[src/rtl/game_turn_controller.sv]
// Turn-based board controller for N players: timed turns, LFSR auto-play on
// timeout, tie detection, and win detection delegated over a req/ack handshake.
module game_turn_controller #(
  parameter  int N_PLAYERS    = 2,
  parameter  int CELLS        = 9,
  parameter  int TURN_SECONDS = 15,
  localparam int IDW = $clog2(N_PLAYERS + 1),
  localparam int PW  = ($clog2(CELLS) < 1) ? 1 : $clog2(CELLS),
  localparam int TW  = $clog2(TURN_SECONDS + 1)
) (
  input  logic                 clk,
  input  logic                 rst,
  input  logic                 start,
  input  logic                 sec_tick,
  input  logic                 move_req,
  input  logic [PW-1:0]        move_pos,
  input  logic                 win_ack,
  input  logic                 win_flag,
  output logic                 move_ready,
  output logic                 move_reject,
  output logic                 placed,
  output logic [PW-1:0]        placed_pos,
  output logic                 random_move,
  output logic                 win_req,
  output logic [CELLS*IDW-1:0] board,
  output logic [IDW-1:0]       cur_player,
  output logic [TW-1:0]        time_left,
  output logic                 game_over,
  output logic [IDW-1:0]       winner
);

  typedef enum logic [2:0] {
    S_IDLE, S_WAIT, S_SEARCH, S_COMMIT, S_CHECK, S_DONE
  } state_t;

  state_t               r_state, w_nstate;
  logic [15:0]          r_lfsr;
  logic [CELLS*IDW-1:0] r_board, w_board;
  logic [IDW-1:0]       r_cur, w_cur, r_winner, w_winner;
  logic [TW-1:0]        r_time, w_time;
  logic [PW-1:0]        r_ptr, w_ptr, w_seed;
  logic                 r_rand, w_rand;
  logic                 r_ready, r_reject, r_placed, r_win_req, r_over;
  logic                 w_reject, w_full, w_legal;
  logic [(1<<PW)-1:0]   w_empty;

  // Padding entries beyond CELLS read as occupied, so an out-of-range
  // move_pos is naturally illegal and the full test ignores them.
  for (genvar i = 0; i < (1 << PW); i++) begin : g_cell
    if (i < CELLS) begin : g_real
      assign w_empty[i] = (r_board[i*IDW +: IDW] == '0);
    end else begin : g_pad
      assign w_empty[i] = 1'b0;
    end
  end

  assign w_full  = ~|w_empty;
  assign w_legal = move_req & w_empty[move_pos];
  assign w_seed  = (32'(r_lfsr[PW-1:0]) < CELLS) ? r_lfsr[PW-1:0] : '0;

  always_comb begin
    w_nstate = r_state;
    w_board  = r_board;
    w_cur    = r_cur;
    w_winner = r_winner;
    w_time   = r_time;
    w_ptr    = r_ptr;
    w_rand   = r_rand;
    w_reject = 1'b0;
    case (r_state)
      S_IDLE, S_DONE: begin
        if (start) begin
          w_nstate = S_WAIT;
          w_board  = '0;
          w_cur    = IDW'(1);
          w_time   = TW'(TURN_SECONDS);
          w_winner = '0;
        end
      end
      S_WAIT: begin
        if (w_legal) begin
          w_ptr    = move_pos;
          w_rand   = 1'b0;
          w_nstate = S_COMMIT;
        end else begin
          // A refused move does not mask a tick arriving in the same cycle.
          w_reject = move_req;
          if (sec_tick) begin
            if (r_time > TW'(1)) begin
              w_time = r_time - TW'(1);
            end else begin
              w_time   = '0;
              w_ptr    = w_seed;
              w_nstate = S_SEARCH;
            end
          end
        end
      end
      S_SEARCH: begin
        if (w_empty[r_ptr]) begin
          w_rand   = 1'b1;
          w_nstate = S_COMMIT;
        end else begin
          w_ptr = (32'(r_ptr) == CELLS - 1) ? '0 : r_ptr + PW'(1);
        end
      end
      S_COMMIT: begin
        for (int i = 0; i < CELLS; i++)
          if (r_ptr == PW'(i)) w_board[i*IDW +: IDW] = r_cur;
        w_nstate = S_CHECK;
      end
      S_CHECK: begin
        if (win_ack) begin
          if (win_flag) begin
            w_winner = r_cur;
            w_nstate = S_DONE;
          end else if (w_full) begin
            w_winner = '0;
            w_nstate = S_DONE;
          end else begin
            w_cur    = (32'(r_cur) == N_PLAYERS) ? IDW'(1) : r_cur + IDW'(1);
            w_time   = TW'(TURN_SECONDS);
            w_nstate = S_WAIT;
          end
        end
      end
      default: w_nstate = S_IDLE;
    endcase
  end

  always_ff @(posedge clk or posedge rst) begin
    if (rst) begin
      r_state   <= S_IDLE;
      r_lfsr    <= 16'hACE1;
      r_board   <= '0;
      r_cur     <= '0;
      r_winner  <= '0;
      r_time    <= '0;
      r_ptr     <= '0;
      r_rand    <= 1'b0;
      r_ready   <= 1'b0;
      r_reject  <= 1'b0;
      r_placed  <= 1'b0;
      r_win_req <= 1'b0;
      r_over    <= 1'b0;
    end else begin
      r_state   <= w_nstate;
      r_lfsr    <= {r_lfsr[0] ^ r_lfsr[2] ^ r_lfsr[3] ^ r_lfsr[5], r_lfsr[15:1]};
      r_board   <= w_board;
      r_cur     <= w_cur;
      r_winner  <= w_winner;
      r_time    <= w_time;
      r_ptr     <= w_ptr;
      r_rand    <= w_rand;
      r_ready   <= (w_nstate == S_WAIT);
      r_reject  <= w_reject;
      r_placed  <= (w_nstate == S_COMMIT);
      r_win_req <= (w_nstate == S_CHECK);
      r_over    <= (w_nstate == S_DONE);
    end
  end

  assign move_ready  = r_ready;
  assign move_reject = r_reject;
  assign placed      = r_placed;
  assign placed_pos  = r_ptr;
  assign random_move = r_rand;
  assign win_req     = r_win_req;
  assign board       = r_board;
  assign cur_player  = r_cur;
  assign time_left   = r_time;
  assign game_over   = r_over;
  assign winner      = r_winner;

endmodule

[config.mk]
export PLATFORM = asap7
export DESIGN_NAME = game_turn_controller
export DESIGN_NICKNAME = d
export VERILOG_FILES = /design/src/rtl/game_turn_controller.sv
export SDC_FILE = /design/constraint.sdc
export NUM_CORES = 1
export LEC_CHECK = 0
export ABC_AREA = 1
export BUFFER_PORTS_ARGS = -buffer_cell BUFx2_ASAP7_75t_R
export CORE_ASPECT_RATIO = 1.4
export CORE_MARGIN = 1.2
export CORE_UTILIZATION = 40
export CORNER = BC
export DETAILED_ROUTE_END_ITERATION = 7
export MAX_ROUTING_LAYER = M5
export PLACE_DENSITY = 0.61
export RECOVER_POWER = 25
export SYNTH_ARGS = -nofsm -noshare
export SYNTH_HDL_FRONTEND = slang
export SYNTH_SLANG_ARGS = --single-unit
[constraint.sdc]
# times in ps, capacitances in fF
create_clock -name clk -period 231 [get_ports clk]
set_input_delay 46.2 -clock clk [delete_from_list [all_inputs] [get_ports clk]]
set_output_delay 46.2 -clock clk [all_outputs]
set_load 2 [all_outputs]
==> results of run 1 <==
==> power by group <==
group	leakage, nW	internal (mW)	total (mW)	switching [mW]
Combinational	23.1	0.512	1.27	0.760
Clock	0.571	0.0645	0.181	0.117
Sequential	5.79	0.413	0.504	0.0918
Total	29.4	0.989	1.96	0.968
==> sequential cells by signal, summed over array words and instances, names as in the netlist, 2 cells and up <==
| signal | cells |
|---|---|
| time_left | 4 |
| placed_pos | 4 |
| r_state | 3 |
| board | 18 |
| r_lfsr | 16 |
| winner | 2 |
| cur_player | 2 |
==> cell usage after synthesis (2+ instances only) <==
library cell and count:
INVx2 5, OA21x2 5, NOR2x1 31, AO21x1 35
NAND2x2 3, OR4x1 2, NAND2x1 52, DFFASRHQNx1 55
NAND3x1 9, AND3x1 13, BUFx2 6, NOR3x1 9
AOI21x1 25, INVx1 84, XOR2x2 5, OAI21x1 16
AND2x2 31, NOR2x2 2
==> cells by family after synthesis <==
group / after synthesis / synth area share [%]
xor gates and xnor gates: 6 / 1.91
and+or+nand+nor: 152 / 29.7
other: 1 / 0.0869
DFF: 55 / 41.4
AOI/OAI and AO/OA: 85 / 17.8
buffers and inverters: 97 / 9.18
==> critical path, cell delays in order (launching register included) <==
cell and delay [ps]:
DFFASRHQNx1 52, AND2x2 24, NOR2x1 8, INVx1 7
NAND2x1 12, INVx1 10, NOR2x1 10, OAI21x1 17
NAND2x2 18, BUFx3 22, NAND3x1 10, NAND2x1 9
==> area by class of cell <==
| cell class | instances | area share, % |
|---|---|---|
| clock inverter | 2 | 0.315 |
| sequential | 55 | 34.7 |
| tie | 55 | 4.00 |
| timing repair buffer | 58 | 7.30 |
| multi-input combinational | 243 | 41.3 |
| inverter | 90 | 6.72 |
| tap | 96 | 4.66 |
| clock buffer | 6 | 0.971 |
==> worst paths after layout <==
| kind | slack, ps | to |
|---|---|---|
| min in group asynchronous | 53 | move_ready |
| setup / recovery | 13 | time_left[2] |
| hold reg to reg | 31 | r_lfsr[14] |
| setup reg to reg | 13 | time_left[2] |
| hold / removal | 20 | win_req |
| max in group asynchronous | 109 | r_lfsr[13] |
==> cell usage in the layout (no fill, tap or decap), types with 2 or more instances in the layout <==
| cell | n |
|---|---|
| BUFx2 | 48 |
| NOR2x1 | 31 |
| AOI21x1 | 25 |
| AND3x1 | 13 |
| NAND2x1 | 52 |
| NOR3x1 | 9 |
| NOR2x2 | 2 |
| XOR2x2 | 5 |
| TIEHIx1 | 55 |
| OA21x2 | 5 |
| BUFx4 | 5 |
| NAND2x2 | 3 |
| NAND3x1 | 9 |
| AND2x2 | 31 |
| OR4x1 | 2 |
| AO21x1 | 35 |
| OAI21x1 | 16 |
| INVx2 | 5 |
| DFFASRHQNx1 | 55 |
| INVx1 | 84 |
| BUFx3 | 11 |
==> stage by stage <==
stage          hold slack [ps]  instance area (um^2)
6_report                  19.8                  60.1
5_1_grt                   19.0                  60.1
4_1_cts                   18.5                  60.2
3_5_place_dp              31.3                  59.4
3_3_place_gp              31.3                  59.4
2_1_floorplan             30.8                  52.7
==> routing by layer <==
layer | global-route usage (%) | up-vias | part of all wire [%]
M3 | 14.9 | 129 | 56
M7 | - | - | 0
M1 | - | 1382 | -
M4 | 1.66 | 28 | 6.2
M5 | 1.85 | 0 | 2.7
M6 | - | 0 | 0
M2 | 13.3 | 1862 | 35
==> summary.md, run 1 <==
| Metric | Value |
|---|---|
| Status | finished clean |
| Setup repair bufs after CTS | 0 |
| Post-CTS Resized | 0 |
| Period minus WS final | about 220 ps |
| Ys Warns | 1 |
| Final setup viols | 0 |
| Rel. slew slack | between 40% and 50% |
| Vias per cell | 5.62 |
| # IOs | 47 |
| Final period util | 94.3% |
| Port bufs | 46 |
| Pre-CTS WS | 8.01 ps |
| Avg WL per Cell | about 1.6 um |
| Placer Congestion | 0.616 |
| Hold WC Path Type | in -> reg |
| Via count | 3401 |
| Pin count of the biggest net entering global routing | 56 |
| Initial drt markers | 58 |
| Routed wl M4 | ~60 um |
| Arrival time worst endpoint | 250 ps |
| CTS tree | done |
| Mapped Cells | 396 |
| Share of layout cells above drive strength 1 | between 20% and 30% |
| Area contributors post-synth | DFFASRHQNx1 (41%), NAND2x1 (9.0%), INVx1 (7.3%) |
| Post-Layout Cell Count | 605 |
| Final core utilization | 49.3% |
| Max Fclk | around 4600 MHz |
| H-tree depth | 2 |
| Routed Wire Length | 963 um |
| Multi-input gate area | 24.8 um^2 |
| Synth Flop Type | DFFASRHQNx1 |
| Drt pass-1 iters | 2 |
| Max-slew violations | 0 |
| Grt ovf | 0 |
| Actual slew at the worst max-slew pin | between 150 and 200 ps |
| CTS clk-pin slew, worst paths | 23 ps |
| Setup TNS | 0 ps |
| Area grow syn2layout | 19.3% |
| Final hold vios | 0 |
| DP HPWL | between 700 and 800 um |
| Worst clock skew | 3.40 ps |
| Register area | 20.8 um^2 |
| CP endpoint kind | flip-flop |
| Total core area | 122 um^2 |
| Reg2reg start | board[4] |
| Nets | approximately 520 |
| Pwr dens | approximately 33000 mW/mm^2 |
| First-pass GRT wire length | 1570 um |
| Crit path required time | 263 ps |
| Vias in the first global route | between 3k and 4k |
| Crit path kind | reg -> reg |
| GRT Util Overall | roughly 8.6% |
| Clk sinks | 55 |
| Initial Util | 41.3% |
| Cell Area, Synth | 50.3 um^2 |
| Seq/Total Area, Yosys | 41.4% |
| Hold_sp | win_ack |
| Mapped Avg Cell Area | 0.127 um^2 |
| Remaining DRCs | 0 |
| Wire length on M3 | 538 um |
| Hold Crit Depth | 3 |
| Root Buffer | BUFx4 |
| Pleak | 29.4 nW |
| Yosys top cell area share | between 40 and 50% |
| Wire length on M2 | around 340 um |
| Seq cells post-synth | 55 |
| Worst Setup Start Kind | flip-flop |
| PnR worst setup slack | 13.1 ps |
| CP Max Fanout | 5 |
| Synth area leader | DFFASRHQNx1 |
| R2R cell count | 11 |
| Peak supply drop | 7.73 mV |
| Diodes inserted | 0 |
| Async SR Flop Fraction | 100% |
| Die W | 11.9 um |
| Hold-fix buffers, CTS | 0 |
| Netlist cell types | 26 |
| Die Height | 15.7 um |
| Post-DRT Antenna Nets | 0 |
| RSZ-0062 raised after global routing | no |
| Total Die Area | 186 um^2 |
| Max-cap violations | 0 |
| Tot Pwr | 1.96 mW |
| Std-Cell Rows | 48 |
| DP Cell Count | roughly 600 |
| Worst-case clock buffer depth | 2 |
| Num CTS Buffers | 5 |
| Worst skew pair latency | approximately 45 ps |
| Filler cells | 730 |
| Crit path from | board[4] |
Note: power is estimated with default switching activity, not from simulation.
==> inputs of run 2 (changes only) <==
- PLACE_DENSITY: 0.61 -> not set
- PLACE_DENSITY_LB_ADDON: not set -> 0.3
- REMOVE_ABC_BUFFERS: not set -> 1
==> run 2 against run 1 <==
Critical path depth shrank 3. Clock skew grew 0.59 ps. Flip-flop and latch count is the same. Critical path type unchanged. Critical endpoint is now placed_pos[2]. Largest power group unchanged.
==> summary.md, run 2 (synthesis results as in run 1) <==
| Metric | Value |
|---|---|
| Port bufs | 46 (unchanged) |
| Status | finished clean (unchanged) |
| Crit path required time | 265 ps (was 263 ps) |
| Setup repair bufs after CTS | 0 (unchanged) |
| Vias per cell | 5.67 (was 5.62) |
| Max-cap violations | 0 (unchanged) |
| Final hold vios | 0 (unchanged) |
| Pwr dens | 32700 mW/mm^2 (was 32600 mW/mm^2) |
| Root Buffer | BUFx4 (unchanged) |
| Remaining DRCs | 0 (unchanged) |
| Gate family responsible for the most delay along the worst path | simple AND/OR/NAND/NOR gates (unchanged) |
| Initial Util | 41.3% (unchanged) |
| Worst clock skew | 3.99 ps (was 3.40 ps) |
| Worst Setup Start Kind | flip-flop (unchanged) |
| Max reg flops | 18 (unchanged) |
| RSZ-0062 raised after global routing | no (unchanged) |
| Post-DRT Antenna Nets | 0 (unchanged) |
| Pleak | 30.0 nW (was 29.4 nW) |
| Area grow syn2layout | 20.9% (was 19.3%) |
| Diodes inserted | 0 (unchanged) |
| CTS tree | done (unchanged) |
| Drt pass-1 iters | 4 (was 2) |
| Pin count of the biggest net entering global routing | 22 (was 56) |
| Max Fclk | 4550 MHz (was 4590 MHz) |
| Nets | 524 (was 519) |
| Peak supply drop | 8.88 mV (was 7.73 mV) |
| Total core area | 122 um^2 (unchanged) |
| Commonest non-fill, non-tap cell in the layout | INVx1 (unchanged) |
| Arrival time worst endpoint | 254 ps (was 250 ps) |
| Worst skew pair latency | 47 ps (was 45 ps) |
| CP cell instances | AND2x2, AND3x1, NAND2x1, NAND2x1, OAI21x1, NAND2x1, NOR3x1, AOI21x1 (was AND2x2, NOR2x1, INVx1, NAND2x1, INVx1, NOR2x1, OAI21x1, NAND2x2, BUFx3, NAND3x1, NAND2x1) |
| Total Die Area | 186 um^2 (unchanged) |
| Rel. slew slack | 60.5% (was 40.3%) |
| CP Max Fanout | 6 (was 5) |
| CTS clk-pin slew, worst paths | 25 ps (was 23 ps) |
| Worst-case clock buffer depth | 2 (unchanged) |
| Slowest cell on crit path | DFFASRHQNx1 (unchanged) |
| First-pass GRT wire length | 1590 um (was 1570 um) |
| # IOs | 47 (unchanged) |
| Share of layout cells above drive strength 1 | 24.3% (was 23.6%) |
| Via count | 3457 (was 3401) |
| Num CTS Buffers | 5 (unchanged) |
| Actual slew at the worst max-slew pin | 127 ps (was 191 ps) |
| Hold WC Path Type | in -> reg (unchanged) |
| Die Height | 15.7 um (unchanged) |
| H-tree depth | 2 (unchanged) |
| DP Cell Count | 602 (was 597) |
| DP HPWL | 811 um (was 796 um) |
| GRT Util Overall | 8.69% (was 8.59%) |
| Most frequent CP cell | NAND2x1 |
| Routed Wire Length | 976 um (was 963 um) |
| Post-Layout Cell Count | 610 (was 605) |
| Vias in the first global route | 3443 (was 3306) |
| Post-CTS Resized | 0 (unchanged) |
| Most frequent cells in the layout | INVx1 (84), DFFASRHQNx1 (55), TIEHIx1 (55), NAND2x1 (52), BUFx2 (47) (was INVx1 (84), DFFASRHQNx1 (55), TIEHIx1 (55), NAND2x1 (52), BUFx2 (48)) |
| Grt ovf | 0 (unchanged) |
| Initial drt markers | 90 (was 58) |
| Final period util | 95.1% (was 94.3%) |
| WHS | 18.9 ps (was 19.8 ps) |
| Setup TNS | 0 ps (unchanged) |
| Period minus WS final | 220 ps (was 218 ps) |
| Die W | 11.9 um (unchanged) |
| Std-Cell Rows | 48 (unchanged) |
| Placer Congestion | 0.644 (was 0.616) |
| CP endpoint kind | flip-flop (unchanged) |
| Avg WL per Cell | 1.60 um (was 1.59 um) |
| Largest stage delay on the critical path | 63 ps (was 52 ps) |
| Hold-fix buffers, CTS | 0 (unchanged) |
| CP bufs+invs | 0 (was 3) |
| Crit path kind | reg -> reg (unchanged) |
| Final setup viols | 0 (unchanged) |
| Clk sinks | 55 (unchanged) |
| Max-slew violations | 0 (unchanged) |
run 2: cell types whose count changed in the layout (fill, tap and decap cells not counted), sizes merged:
cell	before	now
BUF	64	68
CKINVDC	0	1
run 2: layout make-up:
type | instances | area, um^2
fill | 667 | 60.9
multi-input combinational | 243 | 24.8
sequential | 55 | 20.8
timing repair buffer | 63 | 4.88
inverter | 90 | 4.04
tap | 96 | 2.80
tie | 55 | 2.41
clock inverter | 3 | 0.554
clock buffer | 5 | 0.510
run 2: worst min-delay path, delay by kind of cell:
kind	cells	cell delay (ps)
buffers and inverters	2	18
AOI/OAI and AO/OA	1	14
run 2: final timing paths:
check                               from       endpoint  slack (ps)  cells past startpoint
max                        placed_pos[0]  placed_pos[2]          11                      8
min                              win_ack        win_req          19                      3
max reg2reg                placed_pos[0]  placed_pos[2]          11                      8
min reg2reg                    r_lfsr[9]      r_lfsr[8]          30                      1
max in group asynchronous            rst        win_req         141                      3
min in group asynchronous            rst     r_lfsr[12]          22                      2
run 2: routing by layer:
metal	global-route usage (%)	vias up	wire, um
M6	-	0	0
M7	-	-	0
M3	15.4	142	552
M5	2.31	0	37
M1	-	1392	-
M4	1.64	29	66
M2	12.7	1894	319
run 2: metrics by stage:
stage / instance area, um^2 / power, mW / util, % / setup WS, ps
floorplan: 52.1 / 1.54 / - / 19.2
global placement: 59.8 / 1.79 / 49.1 / 9.07
detailed placement: 59.8 / 1.80 / 49.1 / 7.24
CTS: 60.9 / 2.00 / 50.0 / 10.5
global route: 60.9 / 2.08 / 50.0 / 3.87
finish: 60.9 / 1.99 / 50.0 / 11.3
run 2: power by group:
part	switching (mW)	internal (mW)
Clock	0.134	0.0659
Sequential	0.0937	0.412
Combinational	0.764	0.519
